--- config.mk ---
export PLATFORM = asap7
export DESIGN_NAME = cache_write_arbiter
export DESIGN_NICKNAME = d
export VERILOG_FILES = /design/src/rtl/cache_write_arbiter_pkg.sv /design/src/rtl/cache_write_arbiter_rr_pick.sv /design/src/rtl/cache_write_arbiter.sv
export SDC_FILE = /design/constraint.sdc
export NUM_CORES = 1
export LEC_CHECK = 0
export BUFFER_PORTS_ARGS = -buffer_cell BUFx2_ASAP7_75t_R
export CORE_MARGIN = 1.2
export CORE_UTILIZATION = 42
export CORNER = BC
export DETAILED_ROUTE_END_ITERATION = 8
export PLACE_DENSITY = 0.79
export SYNTH_ARGS = -nofsm -noshare
export SYNTH_HDL_FRONTEND = slang
export SYNTH_SLANG_ARGS = --single-unit
--- constraint.sdc ---
# times in ps, capacitances in fF
create_clock -name ap_clk -period 169 [get_ports ap_clk]
set_input_delay 8.45 -clock ap_clk [delete_from_list [all_inputs] [get_ports ap_clk]]
set_output_delay 8.45 -clock ap_clk [all_outputs]
set_load 10 [all_outputs]
--- src/rtl/cache_write_arbiter_pkg.sv ---
// Shared types for the cache write arbiter and its round-robin picker.
//   arb_state_t : FSM encoding (IDLE=0, ISSUE=1, WAIT=2)
//   gid_width() : bit width needed to name one of n requesters
package cache_write_arb_pkg;

  typedef enum logic [1:0] {
    IDLE  = 2'd0,
    ISSUE = 2'd1,
    WAIT  = 2'd2
  } arb_state_t;

  // Never returns 0, so a grant index is at least one bit wide.
  function automatic int gid_width(input int n);
    return (n <= 2) ? 1 : $clog2(n);
  endfunction

endpackage

--- src/rtl/cache_write_arbiter_rr_pick.sv ---
// Combinational round-robin picker: first valid requester at or after rr_ptr,
// searching cyclically. Shared with the read-side arbiter.
// Ports:
//   req_valid  in   N_REQ  request valids
//   rr_ptr     in   GW     highest-priority index (must be < N_REQ)
//   winner     out  GW     selected index (0 when none valid)
//   any_valid  out  1      at least one request valid
module rr_pick
  import cache_write_arb_pkg::*;
#(
  parameter int N_REQ = 2,
  parameter int GW    = gid_width(N_REQ)
) (
  input  logic [N_REQ-1:0] req_valid,
  input  logic [GW-1:0]    rr_ptr,
  output logic [GW-1:0]    winner,
  output logic             any_valid
);

  // Walk from the farthest offset back to offset 0 so that the nearest
  // valid requester is the last to overwrite winner.
  always_comb begin
    int idx;
    idx       = 0;
    winner    = '0;
    any_valid = 1'b0;
    for (int k = N_REQ - 1; k >= 0; k--) begin
      idx = int'(rr_ptr) + k;
      if (idx >= N_REQ) idx = idx - N_REQ;
      if (req_valid[idx]) begin
        winner    = GW'(idx);
        any_valid = 1'b1;
      end
    end
  end

endmodule

--- src/rtl/cache_write_arbiter.sv ---
// Round-robin arbiter sharing one cache write engine between N_REQ requesters.
// The winning request is captured into a holding register and held stable
// until the engine signals completion, since the engine reads it combinationally
// across its address, write and response phases.
// Ports:
//   ap_clk, reset         clock, synchronous active-high reset
//   req_valid/req_ready   per-requester handshake; ready is a one-hot pop
//   req_addr/wdata/wstrb  packed request payloads, requester i in slice i
//   dn_valid/dn_ready     engine handshake; dn_ready in WAIT means done
//   dn_addr/wdata/wstrb   held payload
//   grant_id              owner of the current transfer
//   busy                  a transfer is held
//   timeout_err           sticky watchdog flag
//
// state | meaning
// IDLE  | no transfer held; pop a winner when any request is valid
// ISSUE | dn_valid high, waiting for engine acceptance
// WAIT  | accepted, waiting for engine completion (dn_ready)
module cache_write_arbiter
  import cache_write_arb_pkg::*;
#(
  parameter int N_REQ     = 2,
  parameter int ADDR_W    = 32,
  parameter int DATA_W    = 32,
  parameter int NBYTES    = 4,
  parameter int TIMEOUT_W = 12
) (
  input  logic                        ap_clk,
  input  logic                        reset,
  input  logic [N_REQ-1:0]            req_valid,
  input  logic [N_REQ*ADDR_W-1:0]     req_addr,
  input  logic [N_REQ*DATA_W-1:0]     req_wdata,
  input  logic [N_REQ*NBYTES-1:0]     req_wstrb,
  output logic [N_REQ-1:0]            req_ready,
  output logic                        dn_valid,
  output logic [ADDR_W-1:0]           dn_addr,
  output logic [DATA_W-1:0]           dn_wdata,
  output logic [NBYTES-1:0]           dn_wstrb,
  input  logic                        dn_ready,
  output logic [gid_width(N_REQ)-1:0] grant_id,
  output logic                        busy,
  output logic                        timeout_err
);

  localparam int GW = gid_width(N_REQ);
  localparam logic [TIMEOUT_W-1:0] WD_MAX = '1;

  arb_state_t           state;
  logic [GW-1:0]        rr_ptr;
  logic [GW-1:0]        winner;
  logic                 any_valid;
  logic [TIMEOUT_W-1:0] wd_cnt;
  logic [ADDR_W-1:0]    sel_addr;
  logic [DATA_W-1:0]    sel_wdata;
  logic [NBYTES-1:0]    sel_wstrb;

  rr_pick #(.N_REQ(N_REQ), .GW(GW)) u_rr_pick (
    .req_valid (req_valid),
    .rr_ptr    (rr_ptr),
    .winner    (winner),
    .any_valid (any_valid)
  );

  always_comb begin
    sel_addr  = '0;
    sel_wdata = '0;
    sel_wstrb = '0;
    for (int i = 0; i < N_REQ; i++) begin
      if (winner == GW'(i)) begin
        sel_addr  = req_addr[i*ADDR_W +: ADDR_W];
        sel_wdata = req_wdata[i*DATA_W +: DATA_W];
        sel_wstrb = req_wstrb[i*NBYTES +: NBYTES];
      end
    end
  end

  // The pop is combinational; gate it with reset so nothing is taken while
  // the block (and the engine) is being reset.
  always_comb begin
    req_ready = '0;
    for (int i = 0; i < N_REQ; i++) begin
      req_ready[i] = !reset && (state == IDLE) && any_valid && (winner == GW'(i));
    end
  end

  assign busy = (state != IDLE);

  always_ff @(posedge ap_clk) begin
    if (reset) begin
      state       <= IDLE;
      rr_ptr      <= '0;
      dn_valid    <= 1'b0;
      dn_addr     <= '0;
      dn_wdata    <= '0;
      dn_wstrb    <= '0;
      grant_id    <= '0;
      timeout_err <= 1'b0;
      wd_cnt      <= '0;
    end else begin
      // Watchdog only observes; it never aborts the held transfer.
      if (state != IDLE) begin
        if (wd_cnt != WD_MAX) wd_cnt <= wd_cnt + 1'b1;
        if (wd_cnt == WD_MAX - 1'b1) timeout_err <= 1'b1;
      end
      case (state)
        IDLE: begin
          wd_cnt <= '0;
          if (any_valid) begin
            dn_addr  <= sel_addr;
            dn_wdata <= sel_wdata;
            dn_wstrb <= sel_wstrb;
            grant_id <= winner;
            rr_ptr   <= (winner == GW'(N_REQ - 1)) ? '0 : winner + 1'b1;
            dn_valid <= 1'b1;
            state    <= ISSUE;
          end
        end
        ISSUE: begin
          if (dn_ready) begin
            dn_valid <= 1'b0;
            state    <= WAIT;
          end
        end
        WAIT: begin
          if (dn_ready) state <= IDLE;
        end
        default: begin
          dn_valid <= 1'b0;
          state    <= IDLE;
        end
      endcase
    end
  end

endmodule

Word-level counts from Yosys, hierarchy flattened
Index checks and enable logic that the tools add are counted.
Widths: inputs -> output; s select.
- bitwise logic cells: 2
- $add $sub $neg: 5
- $lt $le $gt $ge: 4
- equal/unequal tests: 7
- multiplexer cells: 23
- reduce and logical (&&, ||, !) cells: 13
- operator list (cell ; count):
    $mux 32 ; 4
    $lt 32x3->1 const B ; 2
    $ge 32x3->1 const B ; 1
    $sub 32x3->32 const B ; 1
    $mux 1 ; 13
    $add 12x1->12 const B ; 1
    $eq 12x12->1 const B ; 1
    $ne 12x12->1 const B ; 1
    $mux 2 ; 3
    $ne 2x2->1 const B ; 3
    $pmux 2 s3 ; 1
    $reduce_and 2->1 ; 3
    $reduce_and 3->1 ; 2
    $logic_and 1x1->1 ; 4
    $mux 4 ; 1
    $pmux 1 s3 ; 1
    $sub 1x2->3 const B ; 1
    $add 1x1->2 const B ; 1
    $eq 2x1->1 const B ; 1
    $eq 2x2->1 const B ; 1
    $ge 1x2->1 const B ; 1
    $logic_not 2->1 ; 1
    $not 1->1 ; 2
    $reduce_bool 2->1 ; 1
    other kinds (3) ; 3
- bits in registers: 86
- input port bits: 141
- logic and storage cells: 63

Logic depth before layout (Yosys ltp)
Gate-level depths: netlist (run 1).
- word-level depth: 10
- depth in mapped cells: 7
- depth with buffers taken out: 5

Modules after synthesis
From an unflattened synthesis (run 1), not the netlist that was laid out.
- cell total of the unflattened synthesis: 553
- area, all modules: 67.841 µm²
- modules (own cells, without submodules) (module ; instances ; area an instance (µm²) ; cells an instance):
    cache_write_arbiter ; 1 ; 67.593 ; 550
    rr_pick ; 1 ; 0.248 ; 3

Worst setup path after synthesis (run 1)
Ideal clock, no wire load.
- path type: register to register
- from: reg state[1]
- to: reg dn_wdata[3]
- required time: 158.4 ps
- data arrival time: 177.8 ps
- buffers on the path: 1
- cell stages (with the launch flop): 6
- library setup time: 10.6 ps
- slack: -19.3 ps
- cells stage by stage: DFFHQNx1 > AND2x4 > OA211x2 > AND2x4 > BUFx2 > AO222x2
- cells in the longest elaborated chain, start to end: 2
- RTL lines (item ; line ; source):
    from (decl) ; cache_write_arbiter.sv:48 ; arb_state_t state;
    from (signal assigned) ; cache_write_arbiter.sv:90 ; state <= IDLE;
    from (signal assigned) ; cache_write_arbiter.sv:115 ; state <= ISSUE;
    from (signal assigned) ; cache_write_arbiter.sv:121 ; state <= WAIT;
    $logic_not 2->1 ; cache_write_arbiter.sv:105 ; case (state)
    $reduce_and 2->1 (no source line) ; n/a ;
    to (signal assigned) ; cache_write_arbiter.sv:110 ; dn_wdata <= sel_wdata;
    to (decl) ; cache_write_arbiter.sv:37 ; output logic [DATA_W-1:0] dn_wdata,
Every way passes these cells.
A chain may end at the register's enable or synchronous reset.

Worst setup path after layout (run 1)
- from: reg state[1]
- to: out req_ready[0]
- cells in the longest elaborated chain, start to end: 4
- RTL lines (item ; line ; source):
    $logic_not 2->1 ; cache_write_arbiter.sv:82 ; req_ready[i] = !reset && (state == IDLE) && any_valid && (winner == GW'(i));
    $logic_and 1x1->1 (3 in series) ; cache_write_arbiter.sv:82 ;
    to (decl) ; cache_write_arbiter.sv:34 ; output logic [N_REQ-1:0] req_ready,
Every way passes these cells.

==> run summary, run 1 <==
The logs give -19.3 ps for the post-layout worst setup margin and 25 for the number of different library cells in the post-synthesis netlist. Detailed placement ended at an HPWL of 1.12 mm. The signal arrival time at the worst endpoint came out at 180 ps. The area growth from synthesis to layout is 85.0%. Summed over all cells, the static leakage comes to 59.3 nW.

The count of buffers added on input and output ports is 214. After detailed routing, the wire length on M2 is 663 um. The cell type group with the largest total delay on the critical path was flip-flops. Max-cap violations in this run came to 0. Synthesis produced a netlist whose cell count is 362. For the post-route worst hold slack, the log shows 1.32 ps. Counting every net in the synthesized netlist gives 503. Row generation in the floorplan step produced 40 rows. Setup violations remaining at the end of the flow were counted as 41. Summing all multi-input logic gate instances after layout gives 21.9 um^2. For this run, design rule violations remaining after detail routing come to 0. Counting every sink on the clock net gives 86. The tools report the initial core utilization as 0.439. On the worst path, the slowest cell contributes a delay of 41 ps.

The class of the tightest hold or removal check was in -> reg. The completed layout was analyzed and its total power is 2.39 mW. The critical path contains buffers and inverters numbering 2 combined. After detailed routing, the total wire length is 2.27 mm. The amount of wire on M3 after detailed routing is 1.11 mm, and the final non-filler cell area is 97.5 um^2.

The run gives 215 as the I/O pin total. The number of vias per cell after detailed routing came out at 6.51. The most used flip-flop cell after synthesis is DFFHQNx1.

Once placement finished, the instance area stood at 71.1 um^2. Summed over all layers, the global routing overflow is 0. The maximum fanout along the worst path was 3.

The slowest stage of the critical path is the DFFHQNx1 cell. Clock tree root driver cell: BUFx4. The run finished, with violations left. The run gives 0 as the number of inserted diodes. The logs give 4.02 ps for the final worst clock skew and 0.476 for the sequential share of the synthesized area. The startpoint of the most critical setup path is state[1]. The post-synthesis instance area was 52.7 um^2. The critical path is of the reg -> out type.

Average cell area after synthesis: 0.146 um^2. For the final count of pins violating max slew, the log shows 0. The detailed router finished its first iteration with 129 violations. The endpoint kind of the worst setup timing path was an output pin. Final-report hold violation count: 0. The share of cells above drive strength 1 works out to 0.727. The average wire per standard cell works out to 2.29 um.

The launch instance of the worst register-to-register path is state[1]. The run gives 3 as the number of H-tree levels. Leaving out fill and tap cells, the most frequent cell in the layout is BUFx2. The first global-routing pass estimated 2.54 mm of wire. Slew at the pin closest to its max-slew limit: 51.6 ps. For the worst-case setup slack after placement, the log shows -3.86 ps.

The tools report the floorplan core area as 120 um^2. Measured along the y axis, the die boundary spans 13.6 um. The logs give 2 for the maximum clock insertion buffer count and 25.1 um^2 for the sequential cell area in the final layout. Synthesis inferred 86 register bits. The async set-reset flop share out of synthesis came out at 0. The top cell types in the final layout, fill and taps aside, are BUFx2, DFFHQNx1, INVx1. The maximum resistive drop on vdd is 15.9 mV, and the achievable frequency is 5310 MHz.

Data on the critical path is required at its endpoint by 161 ps. The run gives 0 as the post-detailed-route count of antenna-violating nets. The tools report the clock insertion delay at the later pin of the skew report as 49 ps. The count of fill cells added during filler insertion is 423, and the normalized max-slew margin is 0.839.

The share of the clock period used by the worst path after layout was 1.11. Clock-pin slew was measured on the worst setup and hold paths at 21 ps. TritonCTS built the clock tree. The via count of the first global-routing pass is 5126, and the total of warnings raised by yosys is 1.

Setup repair after global routing could not meet its margin everywhere. The power per unit of standard cell area was 24500 nW/um^2. The horizontal die dimension is 13.6 um, and the detailed-route via count is 6454. Detailed routing placed a total of 319 um of wire on M4. The first detailed-routing pass ran for 4 iterations.

The logs give 0.109 for the global-route total usage across every layer and 28 for the maximum number of pins on one net before global-route repair. The worst path needs 188 ps of the cycle, external delays included. The cell type with the highest occurrence count on the critical path was AND2x4. The checks that failed: negative setup slack. The final weighted congestion in routability-driven placement is 0.551, and the area of the die is 185 um^2. The launch point of the worst hold path is req_wdata[37]. The signal on the critical path passes through AND2x4, OA211x2, AND2x4, BUFx6f, BUFx12f. The number of buffers added by the clock tree synthesis step is 9.

After the last flow step, the layout net total stands at 1047. STA classifies the critical path startpoint as a register.
sequential cells by signal, indices dropped and copies added (netlist names):
register	flops
dn_addr	32
dn_valid	1
dn_wdata	32
dn_wstrb	4
grant_id	1
rr_ptr	1
state	2
timeout_err	1
wd_cnt	12
stage by stage:
step	cells	TNS, ps	utilization
2_1_floorplan	362	-417	-
3_3_place_gp	660	-0.489	0.592
3_5_place_dp	660	-81.5	0.592
4_1_cts	823	-50.3	0.707
5_1_grt	991	-313	0.812
6_report	991	-146	0.812
tightest hold or removal path: stages:
cell and delay, ps:
BUFx2 11, BUFx2 12, BUFx2 13, AO222x2 20
what timing repair did:
item	CTS	global route
hold endpoints to repair	71	68
gates cloned	2	1
setup buffers	6	1
pin swaps	2	1
endpoints found under the setup margin	3	61
hold buffers	139	166
gates resized for setup	13	15
synth_stat cells, types with 4 or more instances:
library cell | count | area, um^2
NOR2x1 | 17 | 1.49
DFFHQNx1 | 86 | 25.1
AO22x1 | 33 | 4.33
INVx1 | 81 | 3.54
OR3x1 | 4 | 0.350
AOI21x1 | 4 | 0.467
OA211x2 | 5 | 0.583
OA21x2 | 16 | 1.63
BUFx3 | 4 | 0.350
OR4x1 | 10 | 1.02
AND3x1 | 8 | 0.700
BUFx12f | 4 | 1.05
BUFx2 | 16 | 1.17
OAI21x1 | 8 | 0.933
AO222x2 | 45 | 7.87
AO21x1 | 5 | 0.437
worst paths after layout:
kind	endpoint	slack (ps)	depth (start not counted)
worst max-delay path	req_ready[0]	-19	5
worst min-delay path	dn_wdata[5]	1	4
worst max register to register	dn_addr[6]	-6	6
worst min register to register	wd_cnt[7]	46	2
layout make-up:
type,count,share of cell area
Clock buffer,16,0.0238
Inverter,82,0.0374
Multi-Input combinational cell,170,0.224
Sequential cell,86,0.257
Tap cell,80,0.0239
Timing Repair Buffer,557,0.433
per-layer routing:
layer	GRT usage	share of wire	up-vias
M1	-	-	2395
M2	0.229	0.29	3237
M3	0.209	0.49	668
M4	0.0512	0.14	154
M5	0.0515	0.077	0
M6	0	0	0
M7	0	0	-
report_power, final:
group,switching [mW],leakage [nW],internal [mW]
clock,0.271,2.00,0.354
combinational,0.483,43.4,0.382
sequential,0.0300,14.0,0.866
kinds of logic (layout without fill, tap and decap cells):
kind of cell / after synthesis / in the layout / share of synthesized area
AO/OA/AOI/OAI: 116 / 116 / 0.308
buffers and inverters: 108 / 655 / 0.122
flip-flops: 86 / 86 / 0.476
AND/OR/NAND/NOR: 52 / 54 / 0.0943
Power figures use the tool's default switching activity.
==> run 2, diff against run 1 <==
--- a/config.mk
+++ b/config.mk
@@ -10,7 +10,8 @@
 export CORE_UTILIZATION = 42
 export CORNER = BC
 export DETAILED_ROUTE_END_ITERATION = 8
-export PLACE_DENSITY = 0.79
+export MAX_ROUTING_LAYER = M5
+export PLACE_DENSITY = 0.86
 export SYNTH_ARGS = -nofsm -noshare
 export SYNTH_HDL_FRONTEND = slang
 export SYNTH_SLANG_ARGS = --single-unit
==> run 2 against run 1 <==
The run still ends with negative setup slack unresolved. Critical path depth down 1. Die area unchanged. Wire length up 4.4%. Register-to-register slack worse by 9.8 ps. Via count up 5.1%. Critical path type unchanged. Critical endpoint is now req_ready[1]. Highest routed layer unchanged.
==> run summary, run 2 (synthesis gave the netlist of run 1 again) <==
The library cells used most frequently in the layout, excluding fill and tap cells, are BUFx2, DFFHQNx1, INVx1. After detailed routing, the number of vias per cell comes to 6.74. The largest registers in the layout are dn_addr: 32 flops, dn_wdata: 32 flops, wd_cnt: 12 flops. In this run the critical register-to-register path is captured at dn_addr[4]. The final reports fail on negative setup slack. The post-layout worst setup margin came out at -22.1 ps. Measured along the x axis, the die boundary spans 13.6 um. TritonCTS built the clock tree. The reg-to-reg setup timing slack was -15 ps. Setup repair after global routing could not meet its margin everywhere.

The die covers 185 um^2. The global-route total usage across every layer was 0.147; the average wire per standard cell was 2.35 um. Internal power consumption: 1.57 mW. Entering global routing, the biggest net connects 24 pins.

The combinational fraction of design power is 0.385. Derived from the worst setup path, the maximum achievable clock frequency is 5230 MHz. The later pin in the worst-skew pair is clocked with a latency of 48 ps. For the number of placement rows, the log shows 40. The detail route stage leaves a number of antenna-violating nets equal to 0. The total net switching power came out at 0.804 mW.

The number of H-tree levels is 3. The critical path is of the reg -> out type. The final route contains 6781 vias.

The total buffers and inverters traversed by the critical path came out at 1. The part of the total power dissipated in the clock network was 0.237. The run finished, with violations left. After filler insertion, the fill cell instance count of the layout stands at 405. For the pin with the worst max-slew slack, the measured transition is 69.0 ps. The run gives 139 as the DRC marker count from the first detailed-route iteration. The maximum fanout along the worst path is 4. Once detailed placement completed, the half-perimeter wirelength came to 1.16 mm. The normalized max-slew margin came out at 0.784. The launch point of the worst hold path was req_addr[19].

The share of the clock period used by the worst path after layout was 1.13. From bottom edge to top edge, the die measures 13.6 um. The via count of the first global-routing pass is 5229. The number of buffers added by the clock tree synthesis step came out at 9. No sink is reached through more buffers than the 2 on the longest clock path. STA classifies the critical path startpoint as a register. Data on the critical path arrives at its endpoint at 183 ps. The number of antenna diodes in the final layout is 0. At the end of routability-driven placement, the weighted congestion stood at 0.609. Counting cells, the worst reg-to-reg path comes to 7. The share of cells above drive strength 1 came out at 0.737.

In this run the count of I/O pins placed on the die edge is 215. The tools report the maximum resistive drop on vdd as 16.5 mV. The layout net count is 1063. Leaving out fill and tap cells, the most frequent cell in the layout is BUFx2. The class of the tightest hold or removal check is in -> reg. The end point of the most critical hold path is dn_addr[19].

Across the run, the number of max-cap violations was 0. The completed layout was analyzed and its total power is 2.37 mW. The clock sink total is 86, and the power per unit of standard cell area is 23800 nW/um^2.

CTS placed an instance of BUFx4 at the clock tree root. For this design the static power due to leakage is 61.1 nW. For the final worst clock skew, the log shows 2.81 ps.

Setup violations remaining at the end of the flow were counted as 50. The area growth from synthesis to layout is 88.9%. The post-route worst hold slack came out at 1.48 ps.

The cell type group with the largest total delay on the critical path is flip-flops. The signal on the critical path passes through AND2x4, OA211x2, AND2x6, BUFx12f. The routed design has 2.37 mm of wire. Initial core utilization: 0.439. For this design, the slowest cell found on the critical path is DFFHQNx1. Counting instances, the worst hold path has a depth of 4.

Number of buffers inserted by port buffering: 214. The final count of pins violating max slew is 0. The run gives 4 as the length of the first detailed-routing pass in iterations. The clock transition at the register clock pins on the worst setup and hold paths after CTS is 21 ps. The switching power as a share of total power came out at 0.339. The clock period minus final worst setup slack is 191 ps, and the floorplan core area is 120 um^2. The tools report the global-route wire length before repair as 2.63 mm. The data required time at the worst endpoint is 161 ps, and the final-report hold violation count is 0. The launch instance of the worst register-to-register path was state[0].

The endpoint kind of the worst setup timing path was an output pin. On the worst path, the slowest cell contributes a delay of 42 ps. The run gives 0.378 as the power share of the sequential group. The count of unresolved DRC violations after routing is 0. The total overflow left after global routing is 0.
## run 2: cell count changes in the layout (fill, tap and decap cells not counted), sizes merged
| cell | previous run | this run |
|---|---|---|
| INV | 82 | 83 |
| BUF | 573 | 587 |
## run 2: worst max-delay path by stage
stage / start / to / slack, ps / cells past startpoint
3_5_place_dp: state[0] / dn_wdata[26] / -2 / 4
6_report: state[0] / req_ready[1] / -22 / 4
2_1_floorplan: state[1] / dn_addr[0] / -11 / 6
5_1_grt: state[0] / req_ready[0] / -27 / 5
4_1_cts: state[1] / req_ready[0] / -21 / 5
3_3_place_gp: state[0] / dn_wdata[22] / -0.3 / 4
## run 2: final cells by class
class,instances,area (um^2),share of cell area
clock buffer,14,1.94,0.0195
sequential,86,25.1,0.252
timing repair buffer,573,44.4,0.445
tap,80,2.33,0.0234
multi-input combinational,170,22.2,0.222
clock inverter,1,0.0729,0.000732
inverter,82,3.67,0.0369
## run 2: what timing repair did
action	4_1_cts	5_1_grt
pin swaps	2	16
gates cloned	2	7
setup endpoints to repair	3	72
setup buffers	5	12
hold buffers	138	168
endpoints found under the hold margin	71	69
gates resized for setup	21	35
## run 2: per-stage QoR
| step | std cells | instance area (um^2) | util | worst slack [ps] | TNS (ps) |
|---|---|---|---|---|---|
| 2_1_floorplan | 362 | 53.1 | - | -11.2 | -417 |
| 4_1_cts | 820 | 84.8 | 0.706 | -21.4 | -224 |
| 3_5_place_dp | 660 | 71.2 | 0.592 | -2.42 | -30.6 |
| 3_3_place_gp | 660 | 71.2 | 0.592 | -0.262 | -1.03 |
| 6_report | 1006 | 99.6 | 0.829 | -22.1 | -485 |
| 5_1_grt | 1006 | 99.6 | 0.829 | -27.2 | -743 |
## run 2: worst register-to-register path, stage by stage (launching register included)
cell and delay, ps:
DFFHQNx1 42, BUFx3 17, BUFx6f 12, OA211x2 31, NOR2x2 18, BUFx3 21
BUFx4f 16, AO222x2 20
## run 2: power by group through the flow
stage	logic, mW	registers (mW)	clock network [mW]
after floorplan	0.480	0.921	0
after global placement	0.654	0.921	0
after detailed placement	0.660	0.921	0
after CTS	0.753	0.893	0.556
after global routing	0.931	0.899	0.582
final	0.913	0.898	0.563
## run 2: layer usage
| metal | vias up | share of wire | global-route usage | wire length [um] |
|---|---|---|---|---|
| M2 | 3462 | 0.30 | 0.232 | 709 |
| M6 | 0 | 0 | - | 0 |
| M5 | 0 | 0.071 | 0.0468 | 167 |
| M7 | - | 0 | - | 0 |
| M3 | 740 | 0.49 | 0.228 | 1160 |
| M4 | 153 | 0.14 | 0.0459 | 332 |
| M1 | 2426 | - | - | - |
==> run 3, diff against run 2 <==
--- a/config.mk
+++ b/config.mk
@@ -9,9 +9,11 @@
 export CORE_MARGIN = 1.2
 export CORE_UTILIZATION = 42
 export CORNER = BC
+export CTS_CLUSTER_SIZE = 8
 export DETAILED_ROUTE_END_ITERATION = 8
 export MAX_ROUTING_LAYER = M5
 export PLACE_DENSITY = 0.86
+export RECOVER_POWER = 100
 export SYNTH_ARGS = -nofsm -noshare
 export SYNTH_HDL_FRONTEND = slang
 export SYNTH_SLANG_ARGS = --single-unit
==> run 3 against run 2 <==
The flow still finishes with violations (negative setup slack). Maximum frequency decreased by 0.24%. Wire length about the same. Cell count did not move. First-iteration DRC count up 14%. Utilization decreased by 0.15 points. Critical path depth did not move. Via count down 0.93%. Hold slack better by 0.39 ps. Combinational power shrank 0.4%. Global-route usage is the same. Clock skew increased by 0.13 ps. Sequential share of layout area about the same. Critical path type unchanged. Largest power group unchanged.
==> run summary, run 3 (synthesis gave the netlist of run 1 again) <==
The run finished, with violations left. The final reports fail on negative setup slack. The maximum fanout along the worst path works out to 4.

The logs give 1.16 mm for the amount of wire on M3 after detailed routing and -2.42 ps for the worst-case setup slack after placement. The die is 13.6 um tall. The via count of the first global-routing pass was 5229. The first global-routing pass estimated 2.63 mm of wire. The half-perimeter wire length after placement came out at 1.16 mm.

The detailed router put a total of 716 um of wire on M2. The top cell types in the final layout, fill and taps aside, are BUFx2, DFFHQNx1, INVx1. The final weighted congestion in routability-driven placement came out at 0.609. The worst hold path belongs to the class in -> reg. In this run the remaining antenna-violating nets after routing total 0. Share of cells above drive strength 1: 0.735.

The library cell used most frequently in the layout, excluding fill and tap cells, is BUFx2. The run gives 0.147 as the global-route total usage across every layer. The total negative slack is -569 ps. The largest registers in the layout are dn_addr: 32 flops, dn_wdata: 32 flops, wd_cnt: 12 flops.

At the worst endpoint, the arrival time is 183 ps. The clock passes through at most 2 buffers. In the detailed route, the total length drawn on M4 is 325 um.

The logs give 86 for the clock sink total and 6718 for the detailed-route via count. The tools report the maximum resistive drop on vdd as 16.5 mV. Sequential cell area in the final layout: 25.1 um^2. The number of placement rows was 40.

The wire length after detailed routing is 2.37 mm. The clock period minus final worst setup slack came out at 192 ps. The worst setup path category was reg -> out.

The final-report hold violation count was 0; the number of buffers added by the clock tree synthesis step was 9. The tools report the post-layout worst setup margin as -22.6 ps. Summed over all layers, the global routing overflow is 0. On the critical path, the stage with the largest delay is an instance of DFFHQNx1.

The count of cells in the finished layout, fillers not included, comes to 1006. The normalized max-slew margin is 0.784. For this block, the initial DRC count from the detailed router was 158.

Derived from the worst setup path, the maximum achievable clock frequency is 5220 MHz. The synthesis-to-layout area growth works out to 88.6%. Traced cell by cell, the critical path runs through AND2x4, OA211x2, AND2x6, BUFx12f. The run gives 48 ps as the clock insertion delay at the later pin of the skew report. Dividing the detail-routed wire length by the instance count gives 2.35 um. The layout net count came out at 1063. The cell sitting at the root of the clock tree is a BUFx4.

The run gives 66 as the number of setup violations in the final report. Including well taps, the total number of placed cells is 660. STA puts the critical path data required time at 161 ps. The initial core utilization was 0.439.

The count of unresolved DRC violations after routing was 0. The share of the clock period used by the worst path after layout works out to 1.13. The endpoint kind of the worst setup timing path is an output pin. The critical path startpoint category is a register.

The final count of pins violating max slew is 0, and the floorplan core area is 120 um^2. The run gives 3 as the number of H-tree levels. The tools report the final worst clock skew as 2.94 ps.

The repair_antennas step left the layout with diodes totalling 0. Setup repair after global routing could not meet its margin everywhere. Summing internal, switching and leakage power gives 2.37 mW.

The slew at the pin closest to its max-slew limit is 69.2 ps, and the leakage power is 60.9 nW. For the count of fill cells added during filler insertion, the log shows 411. TritonCTS built the clock tree.

The number of max-cap violations came out at 0. Dividing total power by cell area gives a power density of 23800 nW/um^2. After clock tree synthesis, the clock-pin slew on the worst setup and hold paths is 20 ps.

The die is 13.6 um wide. I/O pin total: 215. Entering global routing, the biggest net connects 24 pins. The pre-antenna-repair detailed-routing pass consisted of 4 iterations. On the worst path, the slowest cell contributes a delay of 42 ps. In this run the tool buffered the top-level ports with 214 buffer cells.

The multi-input logic area is 22.1 um^2. The number of vias per cell after detailed routing is 6.68, and the area of the die is 185 um^2.
==> run 3: cell types whose count changed in the layout (fill, tap and decap cells not counted) <==
cell	previous run	this run
BUFx2	518	521
BUFx3	31	30
BUFx6f	17	15
OR4x1	8	9
OR4x2	2	1
==> run 3: metrics by stage <==
step / hold slack (ps) / cell area [um^2] / utilization
2_1_floorplan: 3.18 / 53.1 / -
3_3_place_gp: 22.3 / 71.2 / 0.592
3_5_place_dp: 21.8 / 71.2 / 0.592
4_1_cts: -23.3 / 84.8 / 0.706
5_1_grt: -0.715 / 99.4 / 0.828
6_report: 1.87 / 99.4 / 0.828
==> run 3: final cells by class <==
type / count / share of cell area
inverters: 82 / 0.0370
clock inverters: 1 / 0.000733
multi-input cells: 170 / 0.223
clock buffers: 14 / 0.0195
repair buffers: 573 / 0.444
well taps: 80 / 0.0235
flip-flops and latches: 86 / 0.252
==> run 3: path summary, 6_finish.rpt <==
check | from | endpoint | slack (ps) | depth (start not counted)
setup / recovery | state[0] | req_ready[1] | -23 | 4
hold / removal | req_addr[19] | dn_addr[19] | 2 | 4
setup reg to reg | state[0] | dn_addr[4] | -13 | 7
hold reg to reg | dn_addr[9] | dn_addr[9] | 46 | 2
==> run 3: what timing repair did <==
item / 4_1_cts / 5_1_grt
pin swaps: 2 / 16
endpoints found under the setup margin: 3 / 72
setup buffers: 5 / 12
hold endpoints to repair: 71 / 69
resized for setup: 21 / 35
gates cloned: 2 / 7
hold buffers: 138 / 168
==> run 3: report_power, final <==
group          total (mW)  internal (mW)  switching [mW]  leakage, nW
clock               0.564          0.291           0.273         1.68
sequential          0.898          0.866          0.0320         14.0
combinational       0.909          0.410           0.500         45.2
total                2.37           1.57           0.804         60.9
==> run 3: worst max-delay path: cells and delay by family, from the launching register on <==
family          cells  cell delay (ps)
simple gates        2               41
flops               1               42
buf+inv             1               15
compound gates      1               33
==> run 3: per-layer routing <==
metal | vias to the layer above | share of wire | GRT usage
M7 | - | 0 | -
M6 | 0 | 0 | -
M3 | 735 | 0.49 | 0.228
M1 | 2426 | - | -
M2 | 3414 | 0.30 | 0.232
M5 | 0 | 0.070 | 0.0468
M4 | 143 | 0.14 | 0.0459
